This design was run with a modified .lib file in place of the original IHP SG13G2 PDK's. Gate delays, capacitances and power were changed (see the excerpt below), so these are not the results of the original IHP SG13G2. The PDK's .lef, .gds and wire RC files are unchanged.

File: src/rtl/alarm_pkg.sv
// Shared alarm types: FSM state encoding and time-of-day limits.
package alarm_pkg;

  typedef enum logic [1:0] {
    ST_IDLE    = 2'b00,
    ST_ARMED   = 2'b01,
    ST_RINGING = 2'b10,
    ST_SNOOZE  = 2'b11
  } state_e;

  localparam logic [7:0] MAX_HR  = 8'd23;
  localparam logic [7:0] MAX_MIN = 8'd59;

  // True when hr:min is a legal time of day.
  function automatic logic time_valid(input logic [7:0] hr, input logic [7:0] mn);
    return (hr <= MAX_HR) && (mn <= MAX_MIN);
  endfunction

endpackage

File: src/rtl/time_add_wrap.sv
// Combinational hr:min + add_min minutes, wrapping minutes at 60 and hours at 24.
// Assumes a legal input time and add_min in 0..59, so at most one carry occurs.
module time_add_wrap
  import alarm_pkg::*;
(
  input  logic [7:0] hr_in,
  input  logic [7:0] min_in,
  input  logic [7:0] add_min,
  output logic [7:0] hr_out,
  output logic [7:0] min_out
);

  logic [7:0] min_sum;
  logic [7:0] hr_sum;

  // Add minutes, carry into the hour, then wrap the hour past midnight.
  always_comb begin
    min_sum = min_in + add_min;
    hr_sum  = hr_in;
    if (min_sum > MAX_MIN) begin
      min_sum = min_sum - 8'd60;
      hr_sum  = hr_in + 8'd1;
    end
    if (hr_sum > MAX_HR) begin
      hr_sum = hr_sum - 8'd24;
    end
    min_out = min_sum;
    hr_out  = hr_sum;
  end

endmodule

File: src/rtl/alarm_controller.sv
// Alarm stage: compares time-of-day against a programmed alarm time and drives
// the ring request with snooze, snooze limit, stop and ring auto-timeout.
module alarm_controller
  import alarm_pkg::*;
#(
  parameter int unsigned SNOOZE_MIN       = 5,
  parameter int unsigned MAX_SNOOZE       = 3,
  parameter int unsigned RING_TIMEOUT_SEC = 60
) (
  input  logic       clk,
  input  logic       reset,
  input  logic       tick_1hz,
  input  logic [7:0] countHr,
  input  logic [7:0] countMin,
  input  logic [7:0] countSec,
  input  logic       alarm_en,
  input  logic       set_alarm,
  input  logic [7:0] alarm_hr_in,
  input  logic [7:0] alarm_min_in,
  input  logic       snooze,
  input  logic       stop,
  output logic       alarm_ring,
  output logic       snooze_active,
  output logic [7:0] alarm_hr,
  output logic [7:0] alarm_min,
  output logic       set_err
);

  localparam logic [7:0] SNOOZE_MIN_W = 8'(SNOOZE_MIN);
  localparam logic [7:0] MAX_SNOOZE_W = 8'(MAX_SNOOZE);
  localparam logic [7:0] TIMEOUT_W    = 8'(RING_TIMEOUT_SEC);

  state_e     state_q, state_d;
  logic [7:0] alarm_hr_q, alarm_hr_d;
  logic [7:0] alarm_min_q, alarm_min_d;
  logic [7:0] snz_hr_q, snz_hr_d;
  logic [7:0] snz_min_q, snz_min_d;
  logic [7:0] snooze_cnt_q, snooze_cnt_d;
  logic [7:0] ring_cnt_q, ring_cnt_d;
  logic       alarm_ring_q, alarm_ring_d;
  logic       set_err_q, set_err_d;

  logic [7:0] snz_hr_next;
  logic [7:0] snz_min_next;
  logic [7:0] ring_cnt_inc;
  logic       set_ok;
  logic       at_sec0;
  logic       alarm_match;
  logic       snz_match;

  time_add_wrap u_snz_add (
    .hr_in   (countHr),
    .min_in  (countMin),
    .add_min (SNOOZE_MIN_W),
    .hr_out  (snz_hr_next),
    .min_out (snz_min_next)
  );

  // Next-state logic; the if/else order inside each state encodes event priority.
  always_comb begin
    state_d      = state_q;
    alarm_hr_d   = alarm_hr_q;
    alarm_min_d  = alarm_min_q;
    snz_hr_d     = snz_hr_q;
    snz_min_d    = snz_min_q;
    snooze_cnt_d = snooze_cnt_q;
    ring_cnt_d   = ring_cnt_q;
    set_err_d    = 1'b0;

    set_ok       = set_alarm && time_valid(alarm_hr_in, alarm_min_in);
    at_sec0      = tick_1hz && (countSec == 8'd0);
    alarm_match  = at_sec0 && (countHr == alarm_hr_q) && (countMin == alarm_min_q);
    snz_match    = at_sec0 && (countHr == snz_hr_q) && (countMin == snz_min_q);
    ring_cnt_inc = ring_cnt_q + 8'd1;

    if (set_ok) begin
      alarm_hr_d  = alarm_hr_in;
      alarm_min_d = alarm_min_in;
    end else if (set_alarm) begin
      set_err_d = 1'b1;
    end

    if (!alarm_en) begin
      state_d      = ST_IDLE;
      snooze_cnt_d = '0;
    end else begin
      case (state_q)
        ST_IDLE: state_d = ST_ARMED;
        ST_ARMED: begin
          if (alarm_match) begin
            state_d    = ST_RINGING;
            ring_cnt_d = '0;
          end
        end
        ST_RINGING: begin
          if (set_ok || stop) begin
            state_d      = ST_ARMED;
            snooze_cnt_d = '0;
          end else if (tick_1hz && (ring_cnt_inc >= TIMEOUT_W)) begin
            state_d      = ST_ARMED;
            snooze_cnt_d = '0;
          end else if (snooze) begin
            if (snooze_cnt_q < MAX_SNOOZE_W) begin
              state_d      = ST_SNOOZE;
              snz_hr_d     = snz_hr_next;
              snz_min_d    = snz_min_next;
              snooze_cnt_d = snooze_cnt_q + 8'd1;
            end else begin
              state_d      = ST_ARMED;
              snooze_cnt_d = '0;
            end
          end else if (tick_1hz) begin
            ring_cnt_d = ring_cnt_inc;
          end
        end
        ST_SNOOZE: begin
          if (set_ok || stop) begin
            state_d      = ST_ARMED;
            snooze_cnt_d = '0;
          end else if (snz_match) begin
            state_d    = ST_RINGING;
            ring_cnt_d = '0;
          end
        end
        default: state_d = ST_IDLE;
      endcase
    end

    // Ring follows the next state so it rises on the edge that enters RINGING.
    alarm_ring_d = (state_d == ST_RINGING);
  end

  // State and output registers with synchronous reset.
  always_ff @(posedge clk) begin
    if (reset) begin
      state_q      <= ST_IDLE;
      alarm_hr_q   <= '0;
      alarm_min_q  <= '0;
      snz_hr_q     <= '0;
      snz_min_q    <= '0;
      snooze_cnt_q <= '0;
      ring_cnt_q   <= '0;
      alarm_ring_q <= 1'b0;
      set_err_q    <= 1'b0;
    end else begin
      state_q      <= state_d;
      alarm_hr_q   <= alarm_hr_d;
      alarm_min_q  <= alarm_min_d;
      snz_hr_q     <= snz_hr_d;
      snz_min_q    <= snz_min_d;
      snooze_cnt_q <= snooze_cnt_d;
      ring_cnt_q   <= ring_cnt_d;
      alarm_ring_q <= alarm_ring_d;
      set_err_q    <= set_err_d;
    end
  end

  assign alarm_ring    = alarm_ring_q;
  assign snooze_active = (state_q == ST_SNOOZE);
  assign alarm_hr      = alarm_hr_q;
  assign alarm_min     = alarm_min_q;
  assign set_err       = set_err_q;

endmodule

File: config.mk
export PLATFORM = ihp-sg13g2
export DESIGN_NAME = alarm_controller
export DESIGN_NICKNAME = d
export VERILOG_FILES = /design/src/rtl/alarm_pkg.sv /design/src/rtl/time_add_wrap.sv /design/src/rtl/alarm_controller.sv
export SDC_FILE = /design/constraint.sdc
export NUM_CORES = 1
export LEC_CHECK = 0
export BUFFER_PORTS_ARGS = -buffer_cell sg13g2_buf_4
export CELL_PAD_IN_SITES_DETAIL_PLACEMENT = 1
export CELL_PAD_IN_SITES_GLOBAL_PLACEMENT = 1
export CORE_MARGIN = 18
export CORE_UTILIZATION = 45
export CTS_CLUSTER_SIZE = 6
export DETAILED_ROUTE_END_ITERATION = 6
export GPL_TIMING_DRIVEN = 0
export LIB_FILES = /design/modified/sg13g2_stdcell_typ_1p20V_25C.lib
export PLACE_DENSITY = 0.78
export SLEW_MARGIN = 0
export SYNTH_ARGS = -nofsm -noshare
export SYNTH_HDL_FRONTEND = slang
export SYNTH_HIERARCHICAL = 1
export SYNTH_SLANG_ARGS = --single-unit
File: constraint.sdc
create_clock -name clk -period 1.8 [get_ports clk]
set_input_delay 0.09 -clock clk [delete_from_list [all_inputs] [get_ports clk]]
set_output_delay 0.09 -clock clk [all_outputs]
set_load 0.01 [all_outputs]
File: ihp-sg13g2_excerpts/config.mk
# Excerpt of ihp-sg13g2/config.mk
# A value set with ?= is a default, which the design's own settings replace.
export DONT_USE_CELLS += \
sg13g2_lgcp_1 \
sg13g2_sighold \
sg13g2_slgcp_1 \
sg13g2_dfrbp_2
export CORE_MARGIN ?= 17.5
export PLACE_DENSITY ?= 0.65
export MIN_ROUTING_LAYER    ?= Metal2
export MAX_ROUTING_LAYER    ?= Metal5
File: ihp-sg13g2_excerpts/tech.lef
# Excerpt of ihp-sg13g2/lef/sg13g2_tech.lef
LAYER Metal1
  TYPE ROUTING ;
  DIRECTION HORIZONTAL ;
  PITCH 0.42 ;
  WIDTH 0.16 ;
END Metal1
LAYER Metal2
  TYPE ROUTING ;
  DIRECTION VERTICAL ;
  PITCH 0.48 ;
  WIDTH 0.20 ;
END Metal2
LAYER Metal3
  TYPE ROUTING ;
  DIRECTION HORIZONTAL ;
  PITCH 0.42 ;
  WIDTH 0.20 ;
END Metal3
LAYER Metal4
  TYPE ROUTING ;
  DIRECTION VERTICAL ;
  PITCH 0.48 ;
  WIDTH 0.20 ;
END Metal4
LAYER Metal5
  TYPE ROUTING ;
  DIRECTION HORIZONTAL ;
  PITCH 0.42 ;
  WIDTH 0.20 ;
END Metal5
# Excerpt of ihp-sg13g2/lef/sg13g2_stdcell.lef
SITE CoreSite
  CLASS CORE ;
  SIZE 0.48 BY 3.78 ;
END CoreSite
File: ihp-sg13g2_excerpts/setRC.tcl
# Excerpt of ihp-sg13g2/setRC.tcl
# kohm/um and pF/um, for estimates until the routed wires are extracted.
set_layer_rc -layer Metal2 -resistance 2.53519E-03 -capacitance 1.69121E-04
set_layer_rc -layer Metal3 -resistance 1.54329E-03 -capacitance 1.82832E-04
set_layer_rc -layer Metal4 -resistance 6.31424E-04 -capacitance 1.66454E-04
set_layer_rc -layer Metal5 -resistance 6.84051E-04 -capacitance 8.57431E-05
set_wire_rc -signal -resistance 2.07259E-03 -capacitance 1.73072E-04
set_wire_rc -clock -resistance 2.48603E-03 -capacitance 1.44812E-04
File: ihp-sg13g2_excerpts/modified/cells.lib
/* modified .lib: these are not the original PDK's values */
/* An excerpt, not the whole library; the values are the modified ones that the flow read. Cells:
   for some kinds of gate, the type with the most instances after synthesis of run 1. It also covers
   part of the worst setup path after synthesis of run 1. Some of that path's arcs have their delay
   table, with only the index points near the path's slews and loads. Where several tables fit an
   arc's edges, the slowest sets its delay; tables that set no delay on this path are left out. The
   other tables are samples, cut to their first index points. Everything else is left out. */
/* /design/modified/sg13g2_stdcell_typ_1p20V_25C.lib (modified) */
library (sg13g2_stdcell_typ_1p20V_25C) {
  delay_model : table_lookup;
  capacitive_load_unit (1,pf);
  leakage_power_unit : "1pW";
  time_unit : "1ns";
  voltage_unit : "1V";
  nom_voltage : 1.2;
  power_lut_template (POWER_7x7ds1) {
    variable_1 : input_transition_time;
    variable_2 : total_output_net_capacitance;
  }
  lu_table_template (TIMING_DELAY_7x7ds1) {
    variable_1 : input_net_transition;
    variable_2 : total_output_net_capacitance;
  }
  power_lut_template (passive_POWER_7x1ds1) {
    variable_1 : input_transition_time;
  }
  cell (sg13g2_a21oi_1) {
    area : 9.072;
    cell_leakage_power : 99.595;
    pin (Y) {
      direction : "output";
      function : "!((A1*A2)+B1)";
      max_capacitance : 0.3;
    }
    pin (A1) {
      direction : "input";
      capacitance : 0.00241114;
    }
    pin (A2) {
      direction : "input";
      capacitance : 0.00243959;
    }
    pin (B1) {
      direction : "input";
      capacitance : 0.00230263;
    }
  }
  cell (sg13g2_a221oi_1) {
    area : 14.5152;
    pin (Y) {
      direction : "output";
      function : "!((A1*A2)+(B1*B2)+C1)";
      max_capacitance : 0.3;
      timing () {
        related_pin : "A2";
        timing_sense : negative_unate;
        timing_type : combinational;
        when : "(A1 * B1 * !B2 * !C1)";
        cell_rise (TIMING_DELAY_7x7ds1) {
          index_1 ("0.0186, 0.0966, 0.174");
          index_2 ("0.001, 0.0234");
          values ( \
            "0.11269, 0.302365", \
            "0.141444, 0.332313", \
            "0.160977, 0.354561" \
          );
        }
      }
    }
    pin (A1) {
      direction : "input";
      capacitance : 0.00237324;
    }
    pin (A2) {
      direction : "input";
      capacitance : 0.00240198;
    }
    pin (B1) {
      direction : "input";
      capacitance : 0.00233962;
    }
    pin (B2) {
      direction : "input";
      capacitance : 0.00241647;
    }
    pin (C1) {
      direction : "input";
      capacitance : 0.00228472;
    }
  }
  cell (sg13g2_and2_1) {
    area : 9.072;
    cell_leakage_power : 86.6943;
    pin (X) {
      direction : "output";
      function : "(A*B)";
      max_capacitance : 0.3;
      timing () {
        related_pin : "A";
        timing_sense : positive_unate;
        timing_type : combinational;
        cell_rise (TIMING_DELAY_7x7ds1) {
          index_1 ("0.0186, 0.0966, 0.174");
          index_2 ("0.001, 0.0234, 0.039");
          values ( \
            "0.0629826, 0.128328, 0.169846", \
            "0.0935628, 0.159833, 0.201278", \
            "0.11363, 0.180685, 0.222346" \
          );
        }
      }
    }
    pin (A) {
      direction : "input";
      capacitance : 0.00269511;
    }
    pin (B) {
      direction : "input";
      capacitance : 0.00268829;
    }
  }
  cell (sg13g2_buf_1) {
    area : 7.2576;
    cell_leakage_power : 79.4282;
    pin (X) {
      direction : "output";
      function : "A";
      max_capacitance : 0.3;
    }
    pin (A) {
      direction : "input";
      capacitance : 0.00212759;
    }
  }
  cell (sg13g2_buf_4) {
    area : 14.5152;
    pin (X) {
      direction : "output";
      function : "A";
      max_capacitance : 1.2;
      timing () {
        related_pin : "A";
        timing_sense : positive_unate;
        timing_type : combinational;
        cell_rise (TIMING_DELAY_7x7ds1) {
          index_1 ("0.0966, 0.174");
          index_2 ("0.001, 0.0936, 0.156");
          values ( \
            "0.0787934, 0.132548, 0.163203", \
            "0.0994483, 0.154934, 0.185471" \
          );
        }
      }
    }
    pin (A) {
      direction : "input";
      capacitance : 0.00348002;
    }
  }
  cell (sg13g2_dfrbpq_1) {
    area : 48.9888;
    cell_leakage_power : 275.679;
    pin (Q) {
      direction : "output";
      function : "IQ";
      max_capacitance : 0.3;
      timing () {
        related_pin : "CLK";
        timing_sense : non_unate;
        timing_type : rising_edge;
        cell_rise (TIMING_DELAY_7x7ds1) {
          index_1 ("0.0186, 0.0966");
          index_2 ("0.001, 0.0234, 0.039");
          values ( \
            "0.153186, 0.217125, 0.259575", \
            "0.190005, 0.254508, 0.297071" \
          );
        }
      }
    }
    pin (CLK) {
      direction : "input";
      capacitance : 0.00307434;
      internal_power () {
        rise_power (passive_POWER_7x1ds1) {
          index_1 ("0.0186, 0.0966");
          values ( \
            "0.0150236, 0.0144983" \
          );
        }
      }
    }
    pin (D) {
      direction : "input";
      capacitance : 0.00157578;
    }
    pin (RESET_B) {
      direction : "input";
      capacitance : 0.00564619;
    }
    ff (IQ,IQN) {
      clear : "RESET_B'";
      clocked_on : "CLK";
      next_state : "D";
    }
  }
  cell (sg13g2_inv_1) {
    area : 5.4432;
    cell_leakage_power : 31.5016;
    pin (Y) {
      direction : "output";
      function : "!(A)";
      max_capacitance : 0.3;
      timing () {
        related_pin : "A";
        timing_sense : negative_unate;
        timing_type : combinational;
        cell_rise (TIMING_DELAY_7x7ds1) {
          index_1 ("0.0186, 0.0966, 0.174");
          index_2 ("0.001, 0.0234, 0.039");
          values ( \
            "0.0152179, 0.0628237, 0.0948214", \
            "0.0294767, 0.0942605, 0.127533", \
            "0.0365999, 0.119162, 0.156315" \
          );
        }
      }
    }
    pin (A) {
      direction : "input";
      capacitance : 0.00289612;
    }
  }
  cell (sg13g2_mux2_1) {
    area : 18.144;
    cell_leakage_power : 214.315;
    pin (X) {
      direction : "output";
      function : "(!S*A0)+(S*A1)";
      max_capacitance : 0.3;
      internal_power () {
        related_pin : "S";
        rise_power (POWER_7x7ds1) {
          index_1 ("0.0186, 0.0966, 0.174");
          index_2 ("0.001, 0.0234");
          values ( \
            "0.0117998, 0.0122946", \
            "0.0116811, 0.0121507", \
            "0.0116405, 0.0120181" \
          );
        }
      }
    }
    pin (A0) {
      direction : "input";
      capacitance : 0.00297519;
    }
    pin (A1) {
      direction : "input";
      capacitance : 0.00308653;
    }
    pin (S) {
      direction : "input";
      capacitance : 0.00540383;
    }
  }
  cell (sg13g2_mux2_2) {
    area : 19.9584;
    pin (X) {
      direction : "output";
      function : "(!S*A0)+(S*A1)";
      max_capacitance : 0.6;
      timing () {
        related_pin : "S";
        timing_sense : negative_unate;
        timing_type : combinational;
        when : "(A0 * !A1)";
        cell_fall (TIMING_DELAY_7x7ds1) {
          index_1 ("0.174, 0.3294, 0.6408");
          index_2 ("0.001, 0.0468");
          values ( \
            "0.163114, 0.22289", \
            "0.186402, 0.246144", \
            "0.220392, 0.280022" \
          );
        }
      }
    }
    pin (A0) {
      direction : "input";
      capacitance : 0.00296613;
    }
    pin (A1) {
      direction : "input";
      capacitance : 0.00307654;
    }
    pin (S) {
      direction : "input";
      capacitance : 0.00539513;
    }
  }
  cell (sg13g2_nand2_1) {
    area : 7.2576;
    cell_leakage_power : 82.0581;
    pin (Y) {
      direction : "output";
      function : "!(A*B)";
      max_capacitance : 0.3;
      timing () {
        related_pin : "A";
        timing_sense : negative_unate;
        timing_type : combinational;
        cell_rise (TIMING_DELAY_7x7ds1) {
          index_1 ("0.0186, 0.0966, 0.174");
          index_2 ("0.001, 0.0234, 0.039");
          values ( \
            "0.0190831, 0.0729627, 0.109281", \
            "0.0367127, 0.108791, 0.146404", \
            "0.0455106, 0.137179, 0.179285" \
          );
        }
      }
    }
    pin (A) {
      direction : "input";
      capacitance : 0.00328996;
    }
    pin (B) {
      direction : "input";
      capacitance : 0.00339506;
    }
  }
  cell (sg13g2_nor2b_1) {
    area : 9.072;
    cell_leakage_power : 65.129;
    pin (Y) {
      direction : "output";
      function : "!(A+!B_N)";
      max_capacitance : 0.3;
      timing () {
        related_pin : "B_N";
        timing_sense : positive_unate;
        timing_type : combinational;
        cell_rise (TIMING_DELAY_7x7ds1) {
          index_1 ("0.0186, 0.0966");
          index_2 ("0.001, 0.0234");
          values ( \
            "0.0431344, 0.121919", \
            "0.0632574, 0.142191" \
          );
        }
      }
    }
    pin (A) {
      direction : "input";
      capacitance : 0.00342047;
    }
    pin (B_N) {
      direction : "input";
      capacitance : 0.00265114;
    }
  }
  cell (sg13g2_o21ai_1) {
    area : 9.072;
    cell_leakage_power : 72.1848;
    pin (Y) {
      direction : "output";
      function : "!((A1+A2)*B1)";
      max_capacitance : 0.3;
      timing () {
        related_pin : "A1";
        timing_sense : negative_unate;
        timing_type : combinational;
        cell_rise (TIMING_DELAY_7x7ds1) {
          index_1 ("0.0186, 0.0966, 0.174");
          index_2 ("0.001, 0.0234");
          values ( \
            "0.0507995, 0.169957", \
            "0.0724647, 0.194584", \
            "0.0865518, 0.215661" \
          );
        }
      }
    }
    pin (A1) {
      direction : "input";
      capacitance : 0.00357384;
    }
    pin (A2) {
      direction : "input";
      capacitance : 0.00354104;
    }
    pin (B1) {
      direction : "input";
      capacitance : 0.00340221;
    }
  }
  cell (sg13g2_or3_1) {
    area : 12.7008;
    pin (X) {
      direction : "output";
      function : "(A+B+C)";
      max_capacitance : 0.3;
      timing () {
        related_pin : "A";
        timing_sense : positive_unate;
        timing_type : combinational;
        cell_fall (TIMING_DELAY_7x7ds1) {
          index_1 ("0.0186, 0.0966");
          index_2 ("0.001, 0.0234");
          values ( \
            "0.0930755, 0.145536", \
            "0.111981, 0.16455" \
          );
        }
      }
    }
    pin (A) {
      direction : "input";
      capacitance : 0.00280177;
    }
    pin (B) {
      direction : "input";
      capacitance : 0.00272984;
    }
    pin (C) {
      direction : "input";
      capacitance : 0.00259533;
    }
  }
  cell (sg13g2_or4_1) {
    area : 14.5152;
    cell_leakage_power : 114.18;
    pin (X) {
      direction : "output";
      function : "(A+B+C+D)";
      max_capacitance : 0.3;
    }
    pin (A) {
      direction : "input";
      capacitance : 0.00279488;
    }
    pin (B) {
      direction : "input";
      capacitance : 0.00269692;
    }
    pin (C) {
      direction : "input";
      capacitance : 0.00266154;
    }
    pin (D) {
      direction : "input";
      capacitance : 0.00257287;
    }
  }
  cell (sg13g2_tiehi) {
    area : 7.2576;
    cell_leakage_power : 29.033;
    pin (L_HI) {
      direction : "output";
      function : "1";
    }
  }
  cell (sg13g2_xnor2_1) {
    area : 14.5152;
    cell_leakage_power : 109.07;
    pin (Y) {
      direction : "output";
      function : "!(A^B)";
      max_capacitance : 0.3;
      timing () {
        related_pin : "A";
        timing_sense : non_unate;
        timing_type : combinational;
        cell_rise (TIMING_DELAY_7x7ds1) {
          index_1 ("0.0186, 0.0966, 0.174");
          index_2 ("0.001, 0.0234, 0.039");
          values ( \
            "0.042429, 0.145404, 0.215551", \
            "0.0639115, 0.170495, 0.240926", \
            "0.0772568, 0.192166, 0.263206" \
          );
        }
      }
      internal_power () {
        related_pin : "B";
        rise_power (POWER_7x7ds1) {
          index_1 ("0.0186, 0.0966, 0.174");
          index_2 ("0.001, 0.0234, 0.039");
          values ( \
            "0.00827285, 0.00823846, 0.00805078", \
            "0.00792217, 0.00808612, 0.00804628", \
            "0.00792797, 0.00810062, 0.00804343" \
          );
        }
      }
    }
    pin (A) {
      direction : "input";
      capacitance : 0.00528448;
    }
    pin (B) {
      direction : "input";
      capacitance : 0.00478301;
    }
  }
}
# results with the modified .lib
* Word-level counts from Yosys, hierarchy flattened *
Index checks and enable logic that the tools add are counted.

cells by class
  div/mod/pow operators = 0
  shift-type cells = 0
  bitwise gates (word level) = 3
  equal/unequal tests = 17
  $mul = 0
  reduce and logical (&&, ||, !) cells = 18
  muxes and demuxes = 27
  add/sub/neg operators = 6
  $lt $le $gt $ge = 6

operators with widths
  operator                                              count
  2-to-1 mux 8 bit                                      15
  equality test 8 bit                                   4
  adder 8 x 1 -> 8 bit (second input constant)          3
  case mux 8 bit (3 select lines)                       1
  2-to-1 mux 2 bit                                      8
  case mux 8 bit (2 select lines)                       1
  != test 2 bit (second input constant)                 6
  AND reduction 9 bit                                   1
  adder 8 x 3 -> 8 bit (second input constant)          1
  >= comparator 8 x 6 -> 1 bit (second input constant)  1
  > comparator 8 x 5 -> 1 bit (second input constant)   1
  > comparator 8 x 6 -> 1 bit (second input constant)   1
  <= comparator 8 x 5 -> 1 bit (second input constant)  1
  <= comparator 8 x 6 -> 1 bit (second input constant)  1
  logical AND 1 bit                                     8
  logical NOT 8 bit                                     1
  < comparator 8 x 2 -> 1 bit (second input constant)   1
  case mux 2 bit (4 select lines)                       1
  subtractor 8 x 5 -> 8 bit (second input constant)     1
  subtractor 8 x 6 -> 8 bit (second input constant)     1
  equality test 2 bit (second input constant)           3
  AND reduction 6 bit                                   1
  != test 2 x 1 -> 1 bit (second input constant)        2
  != test 4 bit (second input constant)                 1
  9 further kinds                                       12

word-level totals
  bits in latches = 0
  word-level logic and storage cells = 86
  memory bits (read-only) = 0
  bits in writable memories = 0
  bits in registers = 52
  input bits = 47
  output and inout bits = 19
  memories = 0

* Logic depth before layout (Yosys ltp) *
Gate-level depths: netlist of run 1.

  word-level depth = 9
  depth in mapped cells = 12

* Cells and area by module *
Netlist of run 1, hierarchy kept.

by module, submodules not included
  module            cells each  area each (um2)  times used
  alarm_controller  262         4717.2           1
  time_add_wrap     179         1903.1           1

* Worst setup path before layout of run 1 *
Ideal clock, no wire load.

  path kind = input-to-reg
  from = input countMin[0]
  to = register snz_hr_q[5]
  slack = 0.402 ns
  stages on the path = 11
  arrival time = 1.282 ns
  path buffers = 1
  cell sequence = a21o_1 a221oi_1 a221oi_1 mux2_2 a22oi_1 buf_4 nor4_1 or3_1 a221oi_1 mux2_1 nor2b_1

on the way
  cells in the longest elaborated chain, start to end = 5

RTL lines
  element                                                                   line                                      RTL
  from (decl)                                                               alarm_controller.sv:14                    input logic [7:0] countMin,
  adder 8 x 3 -> 8 bit *                                                    time_add_wrap.sv:18                       min_sum = min_in + add_min;
  > comparator 8 x 6 -> 1 bit *                                             time_add_wrap.sv:20                       if (min_sum > MAX_MIN) begin
  2-to-1 mux 8 bit *                                                        time_add_wrap.sv:20
  subtractor 8 x 5 -> 8 bit or > comparator 8 x 5 -> 1 bit (tied branches)  time_add_wrap.sv:25, time_add_wrap.sv:24
  2-to-1 mux 8 bit *                                                        time_add_wrap.sv:24                       if (hr_sum > MAX_HR) begin
  named net snz_hr_next[5]                                                  alarm_controller.sv:43                    logic [7:0] snz_hr_next;
  to (signal assigned)                                                      alarm_controller.sv:149                   snz_hr_q <= snz_hr_d;
  to (decl)                                                                 alarm_controller.sv:36                    logic [7:0] snz_hr_q, snz_hr_d;

The timed path passes the listed nets; every way through them passes the cells marked *.
A chain may end at the register's enable or synchronous reset.

* Final worst setup path of run 1 *
  from = input countMin[1]
  to = register snz_hr_q[5]

The elaborated chain is that of the path after synthesis.

* The excerpt's cells in the synthesized netlist of run 1 *
cells by type
  cell              count  area of all instances (um2)
  dfrbpq_1          46     2253.5
  xnor2_1           40     580.6
  nor2b_1           35     317.5
  mux2_1            33     598.8
  nand2_1           26     188.7
  a21oi_1           21     190.5
  o21ai_1           20     181.4
  inv_1             16     87.1
  and2_1            15     136.1
  buf_1             15     108.9
  a221oi_1          14     203.2
  or4_1             4      58.1
  buf_4             3      43.5
  or3_1             3      38.1
  mux2_2            1      20.0
  tiehi             1      7.3
  other types (21)  148    1607.1
  total             441    6620.3

* Slew, load and delay along the worst setup path after synthesis of run 1 *
Ideal clock, no wire load.

launch
  path kind = input-to-reg
  input arrival = 0.0900 ns

arcs
  cell      timing arc  edge in and out  slew at the input (ns)  fanout  output load (pF)  arc delay (ns)
  a21o_1    A1->X       rise->rise       0.0000                  5       0.0134            0.1058
  a221oi_1  B2->Y       rise->fall       0.0644                  1       0.0024            0.0699
  a221oi_1  A2->Y       fall->rise       0.0530                  4       0.0154            0.2477
  mux2_2    S->X        rise->fall       0.2457                  3       0.0110            0.1869
  a22oi_1   B2->Y       fall->rise       0.0371                  3       0.0100            0.1041
  buf_4     A->X        rise->rise       0.1225                  10      0.0383            0.1076
  nor4_1    B->Y        rise->fall       0.0406                  1       0.0028            0.0264
  or3_1     A->X        fall->fall       0.0235                  1       0.0024            0.0974
  a221oi_1  B1->Y       fall->rise       0.0226                  1       0.0030            0.1092
  mux2_1    A0->X       rise->rise       0.1022                  1       0.0027            0.0910
  nor2b_1   B_N->Y      rise->rise       0.0241                  1       0.0016            0.0465

end of the path
  arrival time = 1.2824 ns
  required time = 1.6846 ns
  slack = 0.4021 ns

# results with the modified .lib
==> results.toml, run 1 <==
[die]
initial_core_util_pct = 46.71
tapCellCount = 0
die_y_um = 157.3
rows = 31
die-area_um2 = 24740
die_x_um = 157.3
core_area_um2 = 14170
io_pins = 66

[logic_synthesis]
yosysUniqueCellTypes = 37
ys_seq_area_share_pct = 34.04
synth_top_area_cell = "dfrbpq_1"
mappedNetlistArea_um2 = 6621
synth-warning-count = 4
synth_top_area_share_pct = 34.04
postSynthCellCount = 441
syn_avg_cell_area_um2 = 15.01
yosys-top-cells-area = "dfrbpq_1, mux2_1, xnor2_1, nor2b_1, a221oi_1"
ys_seq_elements = 46
synth-main-ff-cell = "dfrbpq_1"

[clock_network]
cts_tree = "built"
cts_buffer_depth = 2
clockRootBuffer = "buf_4"
cts.sinks = 46
cts_hold_buf = 0
cts_buffers = 9
insertion_delay_ns = 0.16
h-tree-depth = 3
cts.clk_slew.worst_paths_ns = 0.03

[setup_path]
crit_arrival_ns = 1.69
path_class = "input port to register"
worstPathRequired_ns = 1.84
reg2reg_from = "ring_cnt_q[0]"
regToRegSetupSlack_ns = 0.31
r2r-end = "snz_min_q[0]"
worst_r2r_path_depth = 11
critPathMaxFanout = 8
cp-end-kind = "register"
worstSetupStartpointType = "input port"

[placed_design]
portBuffers = 65
dp_hpwl_um = 13360
place_ws_ns = -0.1705
place_congestion = 0.5375

[pwr]
p_leak_uw = 0.1903
power_density_nw_per_um2 = 354.0
finalPower_uw = 2949
ir_drop_uv = 7794

[cells_and_area]
layout_common_cells = "buf_4, tiehi, dfrbpq_1"
post-route-util_pct = 58.76
diodes = 0
final_common_cell = "buf_4"
register_area_um2 = 2253
drive_gt1_share_pct = 16.00
nFillCells = 1017
area_delta_synth_final_pct = 25.79
nNetsFinal = 647
multi_input_area_um2 = 4048

[outcome]
status = "completed"

[detailed_routing]
vias = 3572
dr.pass1.iters = 4
post_drt_wl_per_cell_um = 27.01
drc = 0
drt_wl_total_um = 16210
vias_per_cell = 5.953
dr.first_iter.drc_count = 256
postRouteAntennaNets = 0

[global_route]
grt_antenna_before_repair = 0
grt_pass1_wl_um = 25680
gr-total-overflow = 0
grt_pass1_vias = 3792
grt_use_total_pct = 9.178
grt_max_degree = 11

[timing]
slew_viol_final = 0
fmax_mhz = 606.1
slew_headroom_pct = 83.40
rsz0062_at_grt = "no"
tightest_slew_ns = 0.4162
fin_worst_skew_ns = 0.01038
fin_ws_ns = 0.1501
drv_fanout = 0
finalSetupViolCount = 0
finalCritPeriodShare_pct = 91.66
finalHoldViolations = 0
min_period_ns = 1.650

[min_path]
hold_start = "set_alarm"
hold_depth = 2
hold_class = "input port to register"
whs_endpoint = "set_err"

[run]
maxCapViolCount = 0
==> power breakdown <==
part | switching, uW | internal, uW | total, uW
combinational | 220 | 226 | 446
sequential | 2.75 | 1890 | 1890
clock | 258 | 356 | 615
total | 481 | 2470 | 2950
==> critical path, cell delays in order <==
cell and delay, ns:
buf_4 0.05, buf_1 0.12, and2_1 0.13, a221oi_1 0.07
a221oi_1 0.16, buf_2 0.10, mux2_2 0.15, a22oi_1 0.15
buf_4 0.11, buf_1 0.13, nor4_1 0.05, or3_1 0.11
a221oi_1 0.13, mux2_1 0.10, nor2b_1 0.05
==> per-stage QoR <==
stage	hold slack [ns]	TNS [ns]	instance area [um^2]	cells
after detailed placement	0.2224	-0.4588	8152	587
after global routing	0.05561	0	8328	600
after floorplan	0.1736	0	7107	508
after global placement	0.2218	0	8050	573
after CTS	0.06130	0	8328	600
final	0.06956	0	8328	600
==> how the worst max path moves through the flow <==
stage	end	slack, ns	from	depth (start not counted)
after floorplan	snz_hr_q[5]	0.40	countMin[0]	11
after global placement	snz_hr_q[5]	0.05	countMin[0]	12
after detailed placement	snz_hr_q[5]	-0.17	countMin[1]	14
after CTS	snz_hr_q[5]	0.18	countMin[4]	14
after global routing	snz_hr_q[5]	0.04	countMin[1]	15
final	snz_hr_q[5]	0.15	countMin[1]	15
==> state kept, by name, summed over array words and instances, names as in the netlist <==
name          flops
ring_cnt_q        8
snooze_cnt_q      2
state_q           2
snz_hr_q          8
snz_min_q         8
alarm_ring        1
alarm_hr          8
alarm_min         8
set_err           1
==> logic make-up (layout without fill, tap and decap cells) <==
logic type,Yosys count,after routing,synth area share [%]
AND/OR/NAND/NOR,196,196,28.59
AO/OA/AOI/OAI,76,76,12.46
XOR/XNOR,49,49,10.74
flip-flops,46,46,34.04
buffers and inverters,38,130,4.604
multiplexers,34,34,9.346
other,2,69,0.2193
==> final cells by class <==
type	instances	share of cell area [%]
plain buffers	22	2.614
clock buffers	11	1.917
inverters	16	1.046
multi-input cells	355	48.61
flip-flops and latches	46	27.06
tie cells	69	6.013
repair buffers	81	12.75
==> timing repair <==
item                                    CTS  global route
gates resized for setup                   0             0
setup buffers                             2             0
endpoints found under the setup margin    1             0
==> cells in the mapped netlist, types with 15 or more instances <==
cell type	number
xnor2_1	40
nand3_1	17
nor2b_1	35
mux2_1	33
inv_1	16
nand4_1	16
and2_1	15
nor3_1	16
nand2_1	26
nor2_1	23
dfrbpq_1	46
a21oi_1	21
buf_1	15
o21ai_1	20
==> per-layer routing <==
metal   vias up  track usage (%)  wire (um)
Metal2     1619            22.46       8434
Metal3       93            15.03       7316
Metal5        -                0          0
Metal1     1860                -          -
Metal4        0                0        454
Power figures use the tool's default switching activity.
==> run 2: changes to the inputs <==
Settings changed: ABC_AREA from default to 1, CORE_UTILIZATION 45 to 43.
# results with the modified .lib
==> run 2 against run 1 <==
  * Largest power group unchanged
  * Final area is 6.5% lower
  * Via count down 8.7%
  * Largest cell class unchanged
  * Highest routed layer unchanged
  * Critical path depth increased by 8
  * Clock power fell by 2%
==> results.toml, run 2 <==
[detailed_routing]
top_layer = "Metal4"
vias = 3261
routedLengthmetal2_um = 8109
post_drt_wl_per_cell_um = 22.55
dr.pass1.iters = 4
postRouteAntennaNets = 0
vias_per_cell = 5.152
drt_wl_total_um = 14270
dr.first_iter.drc_count = 109
wl_metal4_um = 167
wl_metal3_um = 5995
drc = 0

[clock_network]
cts.clk_slew.worst_paths_ns = 0.03
postCtsSetupRepairBufs = 0
cts_resized = 0
cts_hold_buf = 0
cts_buffers = 9
h-tree-depth = 3
cts.sinks = 46
cts_tree = "built"
clockRootBuffer = "buf_4"
cts_buffer_depth = 2
insertion_delay_ns = 0.15

[cells_and_area]
diodes = 0
fin_cells = 633
finalInstanceArea_um2 = 7789
drive_gt1_share_pct = 23.22
post-route-util_pct = 55.62
final_common_cell = "nor2_1"
layout_common_cells = "nor2_1, buf_4, inv_1"
area_delta_synth_final_pct = 25.64
nNetsFinal = 680

[die]
initial_core_util_pct = 44.27
die_y_um = 156.1
die_x_um = 156.1
die-area_um2 = 24360
io_pins = 66
core_area_um2 = 14010
tapCellCount = 0
rows = 31

[setup_path]
path_common_cell = "nor2b_2"
cp_num_buf_inv = 2
worstSetupStartpointType = "input port"
path_class = "input port to register"
cp-end-kind = "register"
crit_arrival_ns = 1.51
slowest_delay_ns = 0.17
worstPathRequired_ns = 1.84
regToRegSetupSlack_ns = 0.51
cp_slowest_cell = "nand3_1"
critPathMaxFanout = 7
crit_family = "simple AND/OR/NAND/NOR gates"
path_cells = "buf_4 -> nand2_2 -> nor3_2 -> nor2b_2 -> nor2b_2 -> nor2b_2 -> nor2b_2 -> nor2b_2 -> xor2_1 -> nor3_2 -> nor2b_2 -> nor2_2 -> nor2b_2 -> nor4_2 -> nand3_1 -> xnor2_1 -> nor2_2 -> inv_1 -> nor2_2 -> nand2_1 -> o21ai_1 -> nor2_2 -> nor3_2"

[timing]
finalSetupViolCount = 0
slew_headroom_pct = 91.43
min_period_ns = 1.469
fin_tns_setup_ns = 0
tightest_slew_ns = 0.2149
finalCritPeriodShare_pct = 81.59
finalHoldViolations = 0
rsz0062_at_grt = "no"
slew_viol_final = 0
drv_fanout = 0
fmax_mhz = 680.9
fin_worst_skew_ns = 0.003257

[pwr]
power_density_nw_per_um2 = 366.9
p_leak_uw = 0.1868
finalPower_uw = 2858
ir_drop_uv = 4980

[outcome]
status = "completed"

[logic_synthesis]
synth-warning-count = 4
yosysMostFrequentCell = "nor2_1"
postSynthCellCount = 489
mappedNetlistArea_um2 = 6200
synth-main-ff-cell = "dfrbpq_1"
yosys-top-cells-area = "dfrbpq_1, nor2_1, nor3_1, inv_1, nor2_2"
synth_top_area_share_pct = 36.35
netlist_top_cells_count = "nor2_1, inv_1, nor3_1, dfrbpq_1, nand2_1"
synth_top_area_cell = "dfrbpq_1"
ys_seq_area_share_pct = 36.35
yosysUniqueCellTypes = 30
ys_seq_elements = 46
syn_avg_cell_area_um2 = 12.68

[global_route]
grt_max_degree = 9
grt_pass1_wl_um = 22720
grt_use_total_pct = 8.249
grt_antenna_before_repair = 0
grt_pass1_vias = 3528
gr-total-overflow = 0

[placed_design]
dp_cells = 622
post_dp_cell_area_um2 = 7630
portBuffers = 64
dp_hpwl_um = 12170
place_congestion = 0.5348

[run]
maxCapViolCount = 0

[min_path]
hold_class = "input port to register"
run 2: final cells by class:
type,instances,area (um^2)
tie cells,61,442.7
fillers,1062,6216
multi-input cells,359,3398
clock buffers,11,159.7
flip-flops and latches,46,2253
inverters,72,404.6
repair buffers,74,1002
plain buffers,10,128.8
run 2: per-stage QoR:
step                setup slack, ns  hold WS (ns)
finish                       0.3314       0.05118
global route                 0.2000       0.03331
CTS                          0.3367       0.04332
detailed placement           0.1773        0.2069
global placement             0.2592        0.2063
floorplan                    0.4963        0.1576
run 2: worst reg2reg max path, stage delays in order (launching register included):
cell and delay, ns:
dfrbpq_1 0.20, nand3_1 0.18, nor3_2 0.09, nor2_1 0.04, nor2b_2 0.03, inv_2 0.02, nor2_2 0.03, nor2b_2 0.02
nor2_2 0.03, inv_2 0.03, nor2_2 0.13, buf_8 0.08, buf_1 0.18, nor2_2 0.05, nor3_2 0.05
run 2: worst paths after layout:
check                              endpoint  cells after the start     startpoint
worst min register to register  snz_hr_q[1]                      2    snz_hr_q[1]
worst max-delay path            snz_hr_q[6]                     23    countMin[0]
worst min-delay path                set_err                      3      set_alarm
worst max register to register  snz_hr_q[4]                     14  ring_cnt_q[4]
run 2: routing by layer:
layer / vias to the layer above / global-route usage, %
Metal1: 1803 / -
Metal2: 1428 / 21.43
Metal3: 30 / 12.59
Metal4: 0 / 0
Metal5: - / 0
run 2: report_power, final:
group | total [uW] | internal, uW | switching [uW]
Sequential | 1890 | 1890 | 2.19
Clock | 600 | 356 | 244
Combinational | 369 | 191 | 178
Total | 2860 | 2430 | 425
run 2: logic make-up after synthesis:
kind of cell | synth area share, %
compound gates | 3.919
xor+xnor | 5.151
buf+inv | 8.604
flops | 36.35
other cells | 0.2341
simple gates | 45.74
==> run 3: changes to the inputs <==
Settings changed: CORE_UTILIZATION 43 to 39, PLACE_DENSITY 0.78 to 0.74.
Clock period 1.8 ns to 1.2 ns, I/O delays scaled along.
# results with the modified .lib
==> run 3 against run 2 <==
  * The flow now finishes with violations (setup timing)
  * Clock skew grew 0.0029 ns
  * Sequential share of layout area shrank 1.8 points
  * Via count grew 5.8%
  * Count of clock-buffer cells in the layout is the same
  * Worst hold slack lost 0.033 ns
  * Routed wire length grew 7.4%
  * Utilization shrank 2.6 points
  * Final area grew 6.8%
  * Critical path type unchanged
==> results.toml, run 3 (synthesis results as in run 2) <==
[clock_network]
insertion_delay_ns = 0.16
clockRootBuffer = "buf_4"
cts.sinks = 46
h-tree-depth = 3
cts_buffers = 9
cts_tree = "built"
cts.clk_slew.worst_paths_ns = 0.03
cts_buffer_depth = 2
cts_hold_buf = 0

[min_path]
hold_class = "input port to register"
hold_start = "set_alarm"
hold_depth = 3

[timing]
tightest_slew_ns = 0.2360
min_period_ns = 1.294
slew_viol_final = 0
rsz0062_at_grt = "yes"
fmax_mhz = 772.8
fin_ws_ns = -0.09398
slew_headroom_pct = 90.59
fin_worst_skew_ns = 0.006204
fin_tns_setup_ns = -0.4295
hold_ws_ns = 0.01830
finalCritPeriodShare_pct = 107.8
drv_fanout = 0
finalSetupViolCount = 6
finalHoldViolations = 0

[die]
core_area_um2 = 15690
die_y_um = 162.1
initial_core_util_pct = 39.52
die-area_um2 = 26270
tapCellCount = 0
rows = 33
io_pins = 66
die_x_um = 162.1

[placed_design]
portBuffers = 64
place_congestion = 0.5211
dp_hpwl_um = 12220

[pwr]
sequentialPowerShare_pct = 64.8
clkPwrFrac_pct = 20.4
switching_share_pct = 15.10
ir_drop_uv = 7668
power_density_nw_per_um2 = 526.3
combPwrFrac_pct = 14.9
p_switching_uw = 661.2
p_leak_uw = 0.2284
p_int_uw = 3717

[cells_and_area]
area_delta_synth_final_pct = 34.18
layout_common_cells = "nor2_1, buf_4, inv_1"
nNetsFinal = 725
final_common_cell = "nor2_1"
nFillCells = 1180
drive_gt1_share_pct = 26.84
post-route-util_pct = 53.03
diodes = 0

[setup_path]
reg2reg_from = "ring_cnt_q[0]"
cp-end-kind = "register"
r2r-end = "snz_min_q[2]"
regToRegSetupSlack_ns = 0.09
endpoint = "snz_hr_q[4]"
worstPathRequired_ns = 1.24
crit_start = "countMin[0]"
worst_r2r_path_depth = 17
critPathMaxFanout = 3
worstSetupStartpointType = "input port"
path_class = "input port to register"
crit_arrival_ns = 1.34

[global_route]
grt_antenna_before_repair = 0
grt_max_degree = 9
grt_use_total_pct = 8.104
grt_pass1_wl_um = 24310
gr-total-overflow = 0
grt_pass1_vias = 3724

[run]
maxCapViolCount = 0

[detailed_routing]
drt_wl_total_um = 15330
drc = 0
wl_metal3_um = 6351
dr.pass1.iters = 4
routedLengthmetal2_um = 8696
vias = 3451
vias_per_cell = 5.090
postRouteAntennaNets = 0
post_drt_wl_per_cell_um = 22.62
dr.first_iter.drc_count = 108
wl_metal4_um = 286

[outcome]
violations = "setup timing"
status = "complete, but fails checks"
==> run 3: final cells by class <==
| type | count | area, um^2 | area share, % |
|---|---|---|---|
| clock buffer | 11 | 159.7 | 1.919 |
| buffer | 10 | 128.8 | 1.549 |
| inverter | 72 | 413.7 | 4.973 |
| multi-input combinational | 359 | 3487 | 41.92 |
| tie | 61 | 442.7 | 5.322 |
| sequential | 46 | 2259 | 27.15 |
| timing repair buffer | 119 | 1428 | 17.16 |
==> run 3: power by group through the flow <==
stage,Combinational (uW),Sequential [uW],Clock (uW)
floorplan,333,2860,0
global placement,534,2860,0
detailed placement,549,2860,0
CTS,607,2830,911
global route,704,2830,983
finish,651,2840,892
==> run 3: how the worst min path moves through the flow <==
stage,to
after floorplan,set_err
after global placement,set_err
after detailed placement,set_err
after CTS,set_err
after global routing,set_err
final,set_err
==> run 3: metrics by stage <==
step	setup slack (ns)	instances	area [um^2]	total power [uW]
after floorplan	-0.06797	548	6633	3196
after global placement	-0.2905	612	7562	3396
after detailed placement	-0.3834	622	7635	3412
after CTS	-0.04477	665	8112	4352
after global routing	-0.2055	678	8319	4519
final	-0.09398	678	8319	4379
==> run 3: what timing repair did <==
item                       4_1_cts  5_1_grt
resized for setup               13       19
pin swaps                       21       15
setup endpoints to repair       11       22
setup buffers                   32       15
==> run 3: layer usage <==
layer	global-route usage, %	part of all wire [%]
Metal3	11.97	41
Metal5	0	0
Metal2	21.33	57
Metal4	0.2430	1.9
==> run 3: critical path: stages <==
cell	delay, ns
buf_16	0.03
nand2_2	0.04
nor3_2	0.07
nor2b_2	0.03
nor2b_2	0.03
nor2b_2	0.02
nor2b_2	0.03
nor2b_2	0.02
nor2b_1	0.04
nor2b_2	0.03
nor2b_2	0.04
nor3_1	0.03
nor2_1	0.08
nor2_2	0.03
nor2b_2	0.06
nor4_2	0.07
buf_1	0.06
nand3_1	0.06
buf_2	0.07
xnor2_1	0.11
buf_1	0.07
nor4_2	0.05
nor2b_1	0.03
nor2b_1	0.05
inv_1	0.04
nor2_2	0.04
nor3_2	0.02
